===== config.mk =====
export PLATFORM = asap7
export DESIGN_NAME = hash_lookup_sched
export DESIGN_NICKNAME = d
export VERILOG_FILES = /design/src/rtl/hash_lookup_sched.sv
export SDC_FILE = /design/constraint.sdc
export NUM_CORES = 1
export LEC_CHECK = 0
export BUFFER_PORTS_ARGS = -buffer_cell BUFx2_ASAP7_75t_R
export CORE_ASPECT_RATIO = 0.75
export CORE_MARGIN = 2
export CORE_UTILIZATION = 46
export CORNER = BC
export CTS_BUF_LIST = BUFx2_ASAP7_75t_R BUFx4_ASAP7_75t_R BUFx8_ASAP7_75t_R
export DETAILED_ROUTE_END_ITERATION = 16
export HOLD_SLACK_MARGIN = 8.0
export PLACE_DENSITY = 0.83
export SLEW_MARGIN = 25
export SYNTH_ARGS = -nofsm -noshare
export SYNTH_HDL_FRONTEND = slang
export SYNTH_SLANG_ARGS = --single-unit

===== constraint.sdc =====
# times in ps, capacitances in fF
create_clock -name Sys_clk -period 1120 [get_ports Sys_clk]
set_input_delay 168 -clock Sys_clk [delete_from_list [all_inputs] [get_ports Sys_clk]]
set_output_delay 168 -clock Sys_clk [all_outputs]
set_load 2 [all_outputs]

===== src/rtl/hash_lookup_sched.sv =====
// Scheduler for a three-table hash lookup pipeline: arbitrates lookups and updates,
// bounds the number of lookups in flight, and sweeps all tables to empty on request.
module hash_lookup_sched #(
    parameter int ADDR_W  = 12,
    parameter int MAX_OUT = 8
) (
    input  logic                  Sys_clk,
    input  logic                  Rst,
    input  logic [3*ADDR_W-1:0]   Lkp_addr,
    input  logic                  Lkp_wr,
    output logic                  Lkp_ready,
    input  logic [ADDR_W-1:0]     Upd_addr,
    input  logic [1:0]            Upd_sel,
    input  logic [3:0]            Upd_data,
    input  logic                  Upd_wr,
    output logic                  Upd_ready,
    input  logic                  Clr_req,
    output logic                  Clr_done,
    output logic                  Busy,
    input  logic                  Res_wr,
    output logic [ADDR_W-1:0]     Hash_addr1,
    output logic [ADDR_W-1:0]     Hash_addr2,
    output logic [ADDR_W-1:0]     Hash_addr3,
    output logic                  Hash_rd,
    output logic [2:0]            Hash_we,
    output logic [3:0]            Hash_wdata,
    output logic                  Err_uflow
);

    typedef enum logic [1:0] {
        SERVE = 2'd0,
        DRAIN = 2'd1,
        CLEAR = 2'd2,
        DONE  = 2'd3
    } state_t;

    typedef enum logic {
        RR_LKP = 1'b0,
        RR_UPD = 1'b1
    } rr_t;

    localparam int                CNT_W     = 4;
    localparam logic [CNT_W-1:0]  CNT_MAX   = CNT_W'(MAX_OUT);
    localparam logic [ADDR_W-1:0] ADDR_LAST = {ADDR_W{1'b1}};
    localparam logic [ADDR_W-1:0] ADDR_ZERO = {ADDR_W{1'b0}};
    localparam logic [3:0]        EMPTY_VAL = 4'hF;

    state_t             state_q, state_d;
    rr_t                rr_q, rr_d;
    logic [CNT_W-1:0]   cnt_q, cnt_d;
    logic [ADDR_W-1:0]  clr_addr_q, clr_addr_d;
    logic               err_uflow_q, err_uflow_d;
    logic [ADDR_W-1:0]  hash_addr1_q, hash_addr1_d;
    logic [ADDR_W-1:0]  hash_addr2_q, hash_addr2_d;
    logic [ADDR_W-1:0]  hash_addr3_q, hash_addr3_d;
    logic               hash_rd_q, hash_rd_d;
    logic [2:0]         hash_we_q, hash_we_d;
    logic [3:0]         hash_wdata_q, hash_wdata_d;

    logic serve_s, lkp_ok_s, lkp_ready_s, upd_ready_s, lkp_go_s, upd_go_s;

    // Grants are exclusive: when both requests compete, rr_q decides.
    assign serve_s     = (state_q == SERVE) && !Clr_req && !Rst;
    assign lkp_ok_s    = serve_s && (cnt_q < CNT_MAX);
    assign lkp_ready_s = lkp_ok_s && (!Upd_wr || (rr_q == RR_LKP));
    assign upd_ready_s = serve_s && (!Lkp_wr || !lkp_ok_s || (rr_q == RR_UPD));
    assign lkp_go_s    = Lkp_wr && lkp_ready_s;
    assign upd_go_s    = Upd_wr && upd_ready_s;

    // In-flight counter and sticky underflow flag.
    always_comb begin
        cnt_d       = cnt_q;
        err_uflow_d = err_uflow_q;
        if (lkp_go_s && !Res_wr) begin
            cnt_d = cnt_q + 4'd1;
        end else if (Res_wr && !lkp_go_s) begin
            if (cnt_q == 4'd0) begin
                err_uflow_d = 1'b1;
            end else begin
                cnt_d = cnt_q - 4'd1;
            end
        end else begin
            cnt_d = cnt_q;
        end
    end

    // Round-robin pointer favours the side that was not granted last.
    always_comb begin
        rr_d = rr_q;
        if (lkp_go_s) begin
            rr_d = RR_UPD;
        end else if (upd_go_s) begin
            rr_d = RR_LKP;
        end else begin
            rr_d = rr_q;
        end
    end

    // Next state and next registered table-port values; idle cycles drive zeros.
    always_comb begin
        state_d      = state_q;
        clr_addr_d   = clr_addr_q;
        hash_addr1_d = ADDR_ZERO;
        hash_addr2_d = ADDR_ZERO;
        hash_addr3_d = ADDR_ZERO;
        hash_rd_d    = 1'b0;
        hash_we_d    = 3'b000;
        hash_wdata_d = 4'h0;
        case (state_q)
            SERVE: begin
                if (Clr_req) begin
                    state_d = DRAIN;
                end else if (lkp_go_s) begin
                    hash_rd_d    = 1'b1;
                    hash_addr1_d = Lkp_addr[ADDR_W-1:0];
                    hash_addr2_d = Lkp_addr[2*ADDR_W-1:ADDR_W];
                    hash_addr3_d = Lkp_addr[3*ADDR_W-1:2*ADDR_W];
                end else if (upd_go_s) begin
                    case (Upd_sel)
                        2'd1: begin
                            hash_we_d    = 3'b001;
                            hash_addr1_d = Upd_addr;
                            hash_wdata_d = Upd_data;
                        end
                        2'd2: begin
                            hash_we_d    = 3'b010;
                            hash_addr2_d = Upd_addr;
                            hash_wdata_d = Upd_data;
                        end
                        2'd3: begin
                            hash_we_d    = 3'b100;
                            hash_addr3_d = Upd_addr;
                            hash_wdata_d = Upd_data;
                        end
                        default: begin
                            hash_we_d = 3'b000;
                        end
                    endcase
                end else begin
                    state_d = SERVE;
                end
            end
            DRAIN: begin
                // The first clear write is launched here so it lands in the first CLEAR cycle.
                if (cnt_q == 4'd0) begin
                    state_d      = CLEAR;
                    clr_addr_d   = ADDR_ZERO;
                    hash_we_d    = 3'b111;
                    hash_wdata_d = EMPTY_VAL;
                end else begin
                    state_d = DRAIN;
                end
            end
            CLEAR: begin
                if (clr_addr_q == ADDR_LAST) begin
                    state_d = DONE;
                end else begin
                    clr_addr_d   = clr_addr_q + ADDR_W'(1);
                    hash_we_d    = 3'b111;
                    hash_addr1_d = clr_addr_d;
                    hash_addr2_d = clr_addr_d;
                    hash_addr3_d = clr_addr_d;
                    hash_wdata_d = EMPTY_VAL;
                end
            end
            DONE: begin
                state_d    = SERVE;
                clr_addr_d = ADDR_ZERO;
            end
            default: begin
                state_d    = SERVE;
                clr_addr_d = ADDR_ZERO;
            end
        endcase
    end

    // State, counters and registered table-port outputs.
    always_ff @(posedge Sys_clk or posedge Rst) begin
        if (Rst) begin
            state_q      <= SERVE;
            rr_q         <= RR_LKP;
            cnt_q        <= 4'd0;
            clr_addr_q   <= ADDR_ZERO;
            err_uflow_q  <= 1'b0;
            hash_addr1_q <= ADDR_ZERO;
            hash_addr2_q <= ADDR_ZERO;
            hash_addr3_q <= ADDR_ZERO;
            hash_rd_q    <= 1'b0;
            hash_we_q    <= 3'b000;
            hash_wdata_q <= 4'h0;
        end else begin
            state_q      <= state_d;
            rr_q         <= rr_d;
            cnt_q        <= cnt_d;
            clr_addr_q   <= clr_addr_d;
            err_uflow_q  <= err_uflow_d;
            hash_addr1_q <= hash_addr1_d;
            hash_addr2_q <= hash_addr2_d;
            hash_addr3_q <= hash_addr3_d;
            hash_rd_q    <= hash_rd_d;
            hash_we_q    <= hash_we_d;
            hash_wdata_q <= hash_wdata_d;
        end
    end

    assign Lkp_ready  = lkp_ready_s;
    assign Upd_ready  = upd_ready_s;
    assign Busy       = (state_q != SERVE);
    assign Clr_done   = (state_q == DONE);
    assign Err_uflow  = err_uflow_q;
    assign Hash_addr1 = hash_addr1_q;
    assign Hash_addr2 = hash_addr2_q;
    assign Hash_addr3 = hash_addr3_q;
    assign Hash_rd    = hash_rd_q;
    assign Hash_we    = hash_we_q;
    assign Hash_wdata = hash_wdata_q;

endmodule


==> flow_metrics.tcl, run 1 <==
set metrics [dict create \
    status "complete, no violations" \
    wl_um 1080 \
    irDropWorstVdd_mv 1.60 \
    min_path_type "flop to flop" \
    finalNetCount 507 \
    path_cells "BUFx2 > INVx2 > BUFx3 > AND4x2 > OA211x2 > BUFx2" \
    netlist_area_um2 43.8 \
    min_period_ps 520 \
    initial_core_util 0.484 \
    relSlewSlack 0.431 \
    die_y_um 12.4 \
    synth_commonest_cells "65 x INVx1, 64 x DFFASRHQNx1, 36 x AO221x1" \
    drc_errors 0 \
    first_pass_iters 4 \
    area_growth_pct 29.5 \
    criticalPathCategory "input port to output pin" \
    avgRoutedWirePerCell_um 2.13 \
    critical_path.max_fanout 65 \
    setup_viol 0 \
    gp_congestion 0.556 \
    io_buffers 108 \
    die_area_um2 190 \
    p_int_uw 131 \
    power_frac_clock 0.292 \
    timing.final.crit_share 0.464 \
    grt_setup_unrepaired "no" \
    diodes 0 \
    synth_seq_area_share 0.554 \
    max_freq_ghz 1.92 \
    finClkSkew_ps 3.04 \
    fp-row-count 30 \
    seq_power_share 0.407 \
    h-tree-depth 3 \
    setup_tns_ps 0 \
    drv_slew 0 \
    drv_cap 0 \
    ys.warnings.count 1 \
    async_flop_share 1.00 \
    die_width_um 15.3 \
    netlist_instances 274 \
    end_kind "output pin" \
    crit_path_top_delay_cell "AND4x2" \
    worst_pin_slew_ps 182 \
    cts_tree "done" \
    crit_path_start_kind "input port" \
    dp_hpwl_um 849 \
    cts_setup_buffers 0 \
    hold_ws_ps 45.2 \
    core_area_um2 90.5 \
    cts-root-buf "BUFx4" \
    leakagePower_nw 26.7 \
    via_per_inst 6.53 \
    hold_buffers 0 \
    yosys-top-cells-area "DFFASRHQNx1 55%, AO221x1 12%, INVx1 6.5%" \
    power_switching_uw 72.8 \
    cp_num_buf_inv 4 \
    grt-ovfl-total 0 \
    synth_top_area_share 0.554 \
    drive_gt1_frac 0.384 \
    first_global_vias 3178 \
    vias 3329 \
    max_stage_delay_ps 44 \
    yosysMostFrequentCell "INVx1" \
    numClockSinks 64 \
    hold_violations 0 \
    path_clk_slew_ps 15 \
    power_density_mw_per_mm2 3590 \
    drtIter0Drc 143 \
    sw_frac_of_total 0.357 \
    ctsResizeCount 0 \
    crit_path_frequent_cell "BUFx2" \
    synth_cell_types 39 \
    worstPathArrival_ps 352 \
    ioPinCount 109 \
    ant_nets 0 \
    synth_seq_cells 64 \
    cts_buffers 9 \
    yosys.area.top_type "DFFASRHQNx1" \
    comb_power_share 0.301 \
    cp_top_family "buffers and inverters" \
    clock_path_buffers 2 \
    grt_usage 0.0694 \
    clk_latency_ps 45 \
    grt_pass1_wl_um 1640 \
    dominantRegCellSynth "DFFASRHQNx1" \
    grt_max_degree 66 \
    cp.required_ps 952 \
    syn_area_per_cell_um2 0.160 \
]
## power by group through the flow
stage | Sequential, mW | Clock (mW) | Combinational, mW
final | 0.0829 | 0.0594 | 0.0613
after global routing | 0.0836 | 0.0622 | 0.0643
after CTS | 0.0828 | 0.0599 | 0.0615
after detailed placement | 0.0844 | 0 | 0.0613
after global placement | 0.0840 | 0 | 0.0606
after floorplan | 0.0809 | 0 | 0.0502
## registers in the layout, indices dropped and copies added, names as in the netlist
name        cells
Err_uflow       1
Hash_addr1     12
Hash_addr2     12
Hash_addr3     12
Hash_rd         1
Hash_wdata      4
Hash_we         3
clr_addr_q     12
cnt_q           4
rr_q            1
state_q         2
## final timing paths
check / startpoint / to / slack (ps) / cells past startpoint
setup / recovery: Rst / Lkp_ready / 600 / 6
hold / removal: rr_q / rr_q / 45 / 1
setup reg to reg: state_q[0] / cnt_q[2] / 827 / 10
hold reg to reg: rr_q / rr_q / 45 / 1
max in group asynchronous: Rst / clr_addr_q[1] / 912 / 3
min in group asynchronous: Rst / Hash_addr3[0] / 151 / 3
## kinds of logic (layout without fill, tap and decap cells)
group                      after synthesis  count (layout)  synth area share
AOI/OAI and AO/OA                       74              74             0.213
xor gates and xnor gates                 5               5            0.0186
adders and majority gates                1               1           0.00466
buffers and inverters                   78             191            0.0932
DFF                                     64              64             0.554
other                                    1              64          0.000999
and+or+nand+nor                         51              51             0.116
## per-stage QoR
| step | instance area, um^2 | utilization | cells | setup slack, ps | power [mW] |
|---|---|---|---|---|---|
| finish | 56.7 | 0.626 | 510 | 600 | 0.204 |
| global route | 56.7 | 0.626 | 510 | 600 | 0.210 |
| CTS | 56.7 | 0.626 | 510 | 619 | 0.204 |
| detailed placement | 55.2 | 0.609 | 495 | 620 | 0.146 |
| global placement | 55.2 | 0.609 | 495 | 619 | 0.145 |
| floorplan | 46.5 | - | 337 | 575 | 0.131 |
## final cells by class
type                       instances  area, um^2
fill                             488        33.8
timing repair buffer             109        7.96
tie                               64        2.80
sequential                        64        24.3
inverter                          67        2.99
multi-input combinational        131        15.4
tap                               60        1.75
clock buffer                      12        1.34
clock inverter                     3       0.204
## routing by layer
layer	part of all wire	track usage	wire (um)	vias up
M7	0	0	0	-
M6	0	0	0	0
M5	0.048	0.0257	52	0
M4	0.17	0.0488	187	45
M3	0.42	0.121	450	283
M2	0.36	0.149	393	1795
M1	-	-	-	1206
## layout by cell type, fill, tap and decap left out, types with 2 or more instances in the layout
cell type / synthesis / final
NAND3x1: 2 / 2
BUFx4: 0 / 9
NAND2x1: 7 / 7
AND2x2: 11 / 11
NOR2x1: 4 / 4
INVx2: 1 / 4
OR3x4: 2 / 2
OR4x2: 3 / 3
XNOR2x2: 3 / 3
AND3x1: 10 / 10
BUFx8: 0 / 2
OA21x2: 2 / 2
OAI21x1: 4 / 4
AO221x1: 36 / 36
DFFASRHQNx1: 64 / 64
INVx1: 65 / 64
BUFx2: 2 / 109
OR2x2: 3 / 3
AO21x2: 10 / 10
OR3x2: 2 / 2
OA211x2: 4 / 4
TIEHIx1: 1 / 64
AO21x1: 13 / 13
No activity file was read; power rests on OpenSTA's default activity.
==> run 2, diff against run 1 <==
==> constraint.sdc (replaced) <==
# times in ps, capacitances in fF
create_clock -name Sys_clk -period 495 [get_ports Sys_clk]
set_input_delay 74.25 -clock Sys_clk [delete_from_list [all_inputs] [get_ports Sys_clk]]
set_output_delay 74.25 -clock Sys_clk [all_outputs]
set_load 2 [all_outputs]
==> flow_metrics.tcl, run 2 (synthesis results as in run 1) <==
set metrics [dict create \
    status "complete, no violations" \
    avgRoutedWirePerCell_um 2.08 \
    cp.required_ps 525 \
    path_cells "AND4x2 > NAND2x2 > INVx2 > NAND2x1 > INVx3 > FAx1 > INVx1 > AND3x1 > AO22x1 > XNOR2x1" \
    relSlewSlack 0.456 \
    grt_setup_unrepaired "no" \
    fp-row-count 30 \
    first_global_vias 3038 \
    io_buffers 108 \
    path_clk_slew_ps 16 \
    setup_tns_ps 0 \
    hold_start "Upd_data[1]" \
    drive_gt1_frac 0.384 \
    diodes 0 \
    die_area_um2 190 \
    worstPathArrival_ps 321 \
    setup_viol 0 \
    r2r_slack_ps 204 \
    crit_path_start_kind "flop" \
    cts_buffers 9 \
    worstReg2RegStart "state_q[0]" \
    cp_num_buf_inv 3 \
    wl_m2_um 397 \
    irDropWorstVdd_mv 3.66 \
    drc_errors 0 \
    clk_latency_ps 45 \
    critical_path.max_fanout 38 \
    grt_usage 0.0685 \
    cts_setup_buffers 0 \
    vias 3241 \
    hold_violations 0 \
    numClockSinks 64 \
    leakagePower_nw 26.7 \
    first_pass_iters 4 \
    worst_pin_slew_ps 174 \
    reg2reg_to "cnt_q[2]" \
    cts-root-buf "BUFx4" \
    m3RoutedLength_um 416 \
    grt_pass1_wl_um 1620 \
    wl_um 1060 \
    max_stage_delay_ps 67 \
    hold_buffers 0 \
    die_y_um 12.4 \
    clock_path_buffers 2 \
    final_cell_mix "109 x BUFx2, 64 x DFFASRHQNx1, 64 x TIEHIx1, 64 x INVx1, 36 x AO221x1" \
    drtIter0Drc 129 \
    rr_worst_depth 10 \
    finalNetCount 507 \
    min_period_ps 291 \
    min_path_type "input port to flop" \
    end_kind "flop" \
    max_freq_ghz 3.43 \
    crit_path_top_delay_cell "DFFASRHQNx1" \
    routed.top_layer "M5" \
    power_density_mw_per_mm2 8110 \
    ioPinCount 109 \
    final_area_um2 56.7 \
    via_per_inst 6.35 \
    grt-ovfl-total 0 \
    h-tree-depth 3 \
    cts_tree "done" \
    worstSetupPathDepth 10 \
    routed-wl-m4_um 196 \
    finClkSkew_ps 2.82 \
    initial_core_util 0.484 \
    ctsResizeCount 0 \
    place_inst 495 \
    die_width_um 15.3 \
    dp_hpwl_um 846 \
    timing.final.crit_share 0.588 \
    ant_nets 0 \
    gp_congestion 0.556 \
    core_area_um2 90.5 \
    criticalPathCategory "flop to flop" \
    drv_cap 0 \
    post_dp_cell_area_um2 55.2 \
    area_growth_pct 29.5 \
    drv_slew 0 \
    stdcell_count 510 \
    cp_top_family "simple AND/OR/NAND/NOR gates" \
    final_common_cell "BUFx2" \
    grt_max_degree 65 \
    whs_endpoint "Hash_wdata[1]" \
    holdPathStages 2 \
]
[run 2: where the power goes]
| group | switching [mW] | internal (mW) | total (mW) |
|---|---|---|---|
| registers | 0.0259 | 0.161 | 0.187 |
| clock network | 0.0672 | 0.0664 | 0.134 |
| logic | 0.0705 | 0.0686 | 0.139 |
| total | 0.164 | 0.296 | 0.460 |
[run 2: final cells by class]
type	count	area [um^2]
Multi-Input combinational cell	131	15.4
Tap cell	60	1.75
Clock inverter	3	0.204
Tie cell	64	2.80
Sequential cell	64	24.3
Fill cell	476	33.8
Inverter	67	2.99
Timing Repair Buffer	109	7.96
Clock buffer	12	1.34
[run 2: how the worst max path moves through the flow]
| stage | from | to |
|---|---|---|
| after global routing | state_q[0] | cnt_q[2] |
| final | state_q[0] | cnt_q[2] |
| after floorplan | Rst | cnt_q[2] |
| after global placement | Rst | cnt_q[2] |
| after CTS | state_q[0] | cnt_q[2] |
| after detailed placement | Rst | cnt_q[2] |
[run 2: metal layers]
| metal | global-route usage | vias up |
|---|---|---|
| M6 | 0 | 0 |
| M5 | 0.0237 | 0 |
| M1 | - | 1205 |
| M3 | 0.113 | 262 |
| M7 | 0 | - |
| M2 | 0.152 | 1730 |
| M4 | 0.0522 | 44 |
[run 2: stage by stage]
step	hold slack (ps)	worst slack, ps	power (mW)	utilization
after floorplan	41.2	101	0.297	-
after global placement	44.1	187	0.327	0.609
after detailed placement	44.0	181	0.330	0.609
after CTS	39.4	201	0.462	0.626
after global routing	37.9	192	0.476	0.626
final	40.2	204	0.460	0.626
==> run 3, diff against run 2 <==
--- a/config.mk
+++ b/config.mk
@@ -13,7 +13,7 @@
 export CTS_BUF_LIST = BUFx2_ASAP7_75t_R BUFx4_ASAP7_75t_R BUFx8_ASAP7_75t_R
 export DETAILED_ROUTE_END_ITERATION = 16
 export HOLD_SLACK_MARGIN = 8.0
-export PLACE_DENSITY = 0.83
+export PLACE_DENSITY = 0.85
 export SLEW_MARGIN = 25
 export SYNTH_ARGS = -nofsm -noshare
 export SYNTH_HDL_FRONTEND = slang
==> constraint.sdc (replaced) <==
# times in ps, capacitances in fF
create_clock -name Sys_clk -period 260 [get_ports Sys_clk]
set_input_delay 39 -clock Sys_clk [delete_from_list [all_inputs] [get_ports Sys_clk]]
set_output_delay 39 -clock Sys_clk [all_outputs]
set_load 2 [all_outputs]
==> flow_metrics.tcl, run 3 (synthesis results as in run 1) <==
set metrics [dict create \
    status "complete, no violations" \
    final_cell_mix "178 x BUFx2, 64 x DFFASRHQNx1, 64 x TIEHIx1, 64 x INVx1, 36 x AO221x1" \
    timing.final.crit_share 0.870 \
    h-tree-depth 3 \
    cts_tree "done" \
    regArea_um2 24.3 \
    die_width_um 15.3 \
    worst_pin_slew_ps 147 \
    grt_usage 0.0761 \
    die_y_um 12.4 \
    min_path_type "input port to flop" \
    grt_pass1_wl_um 1820 \
    grt-ovfl-total 0 \
    die_area_um2 190 \
    first_global_vias 3530 \
    vias 3697 \
    leakagePower_nw 30.9 \
    diodes 0 \
    fp-row-count 30 \
    fillCellCount 448 \
    finalPower_uw 917 \
    min_period_ps 226 \
    drc_errors 0 \
    area_growth_pct 43.0 \
    cts-root-buf "BUFx4" \
    end_kind "flop" \
    worstPathArrival_ps 260 \
    ctsResizeCount 0 \
    drv_cap 0 \
    grt_max_degree 65 \
    io_buffers 108 \
    path_clk_slew_ps 19 \
    clock_path_buffers 2 \
    ant_nets 0 \
    dp_hpwl_um 843 \
    utilization 0.691 \
    setup_tns_ps 0 \
    wl_um 1200 \
    crit_path_start_kind "flop" \
    hold_violations 0 \
    final_area_um2 62.6 \
    max_freq_ghz 4.42 \
    gp_congestion 0.556 \
    finalNetCount 581 \
    criticalPathCategory "flop to flop" \
    irDropWorstVdd_mv 5.17 \
    relSlewSlack 0.541 \
    initial_core_util 0.484 \
    via_per_inst 6.32 \
    cp.required_ps 294 \
    clk_latency_ps 47 \
    post_dp_cell_area_um2 55.5 \
    drv_slew 0 \
    grt_setup_unrepaired "no" \
    drtIter0Drc 212 \
    critical_path.max_fanout 9 \
    ioPinCount 109 \
    setup_viol 0 \
    power_density_mw_per_mm2 14700 \
    multi_input_comb_area_um2 15.4 \
    avgRoutedWirePerCell_um 2.04 \
    core_area_um2 90.5 \
    first_pass_iters 5 \
    numClockSinks 64 \
    finClkSkew_ps 3.44 \
    final_common_cell "BUFx2" \
    cts_buffers 9 \
    drive_gt1_frac 0.472 \
]
-- run 3: through the flow --
stage	instances	setup WS, ps	hold WS (ps)
floorplan	337	0.366	41.2
global placement	499	30.6	43.4
detailed placement	499	26.0	43.8
CTS	584	37.3	8.09
global route	585	28.8	9.96
finish	585	33.7	12.0
-- run 3: where the power goes --
part           internal [mW]  switching, mW
Clock                  0.102          0.161
Sequential             0.306         0.0382
Combinational          0.155          0.156
-- run 3: timing repair --
action / CTS / global route
hold buffers: 69 / 1
setup buffers: 0 / 0
hold endpoints to repair: 40 / 2
-- run 3: worst paths after layout --
check	start	to	slack (ps)	cells past startpoint
worst min-delay path	Clr_req	state_q[0]	12	2
worst min register to register	cnt_q[2]	cnt_q[2]	45	1
max in group asynchronous	Rst	Hash_we[1]	189	3
worst max register to register	clr_addr_q[0]	Hash_addr1[6]	34	6
worst max-delay path	clr_addr_q[0]	Hash_addr1[6]	34	6
min in group asynchronous	Rst	Hash_addr2[2]	32	3
-- run 3: layout make-up --
| type | count | share of cell area |
|---|---|---|
| repair buffers | 183 | 0.214 |
| inverters | 67 | 0.0480 |
| well taps | 60 | 0.0279 |
| clock inverters | 7 | 0.0170 |
| clock buffers | 9 | 0.0147 |
| tie cells | 64 | 0.0447 |
| multi-input cells | 131 | 0.246 |
| flip-flops and latches | 64 | 0.388 |
-- run 3: critical path, cell delays in order (launching register included) --
cell,delay (ps)
DFFASRHQNx1,54
OR4x1,49
OR3x4,40
NAND2x1,9
AND3x1,25
AO221x1,19
BUFx2,14
-- run 3: metal layers --
metal  wire [um]  track usage
M7             0            0
M6             0            0
M5            43       0.0193
M4           203       0.0482
M3           546        0.152
M2           401        0.153
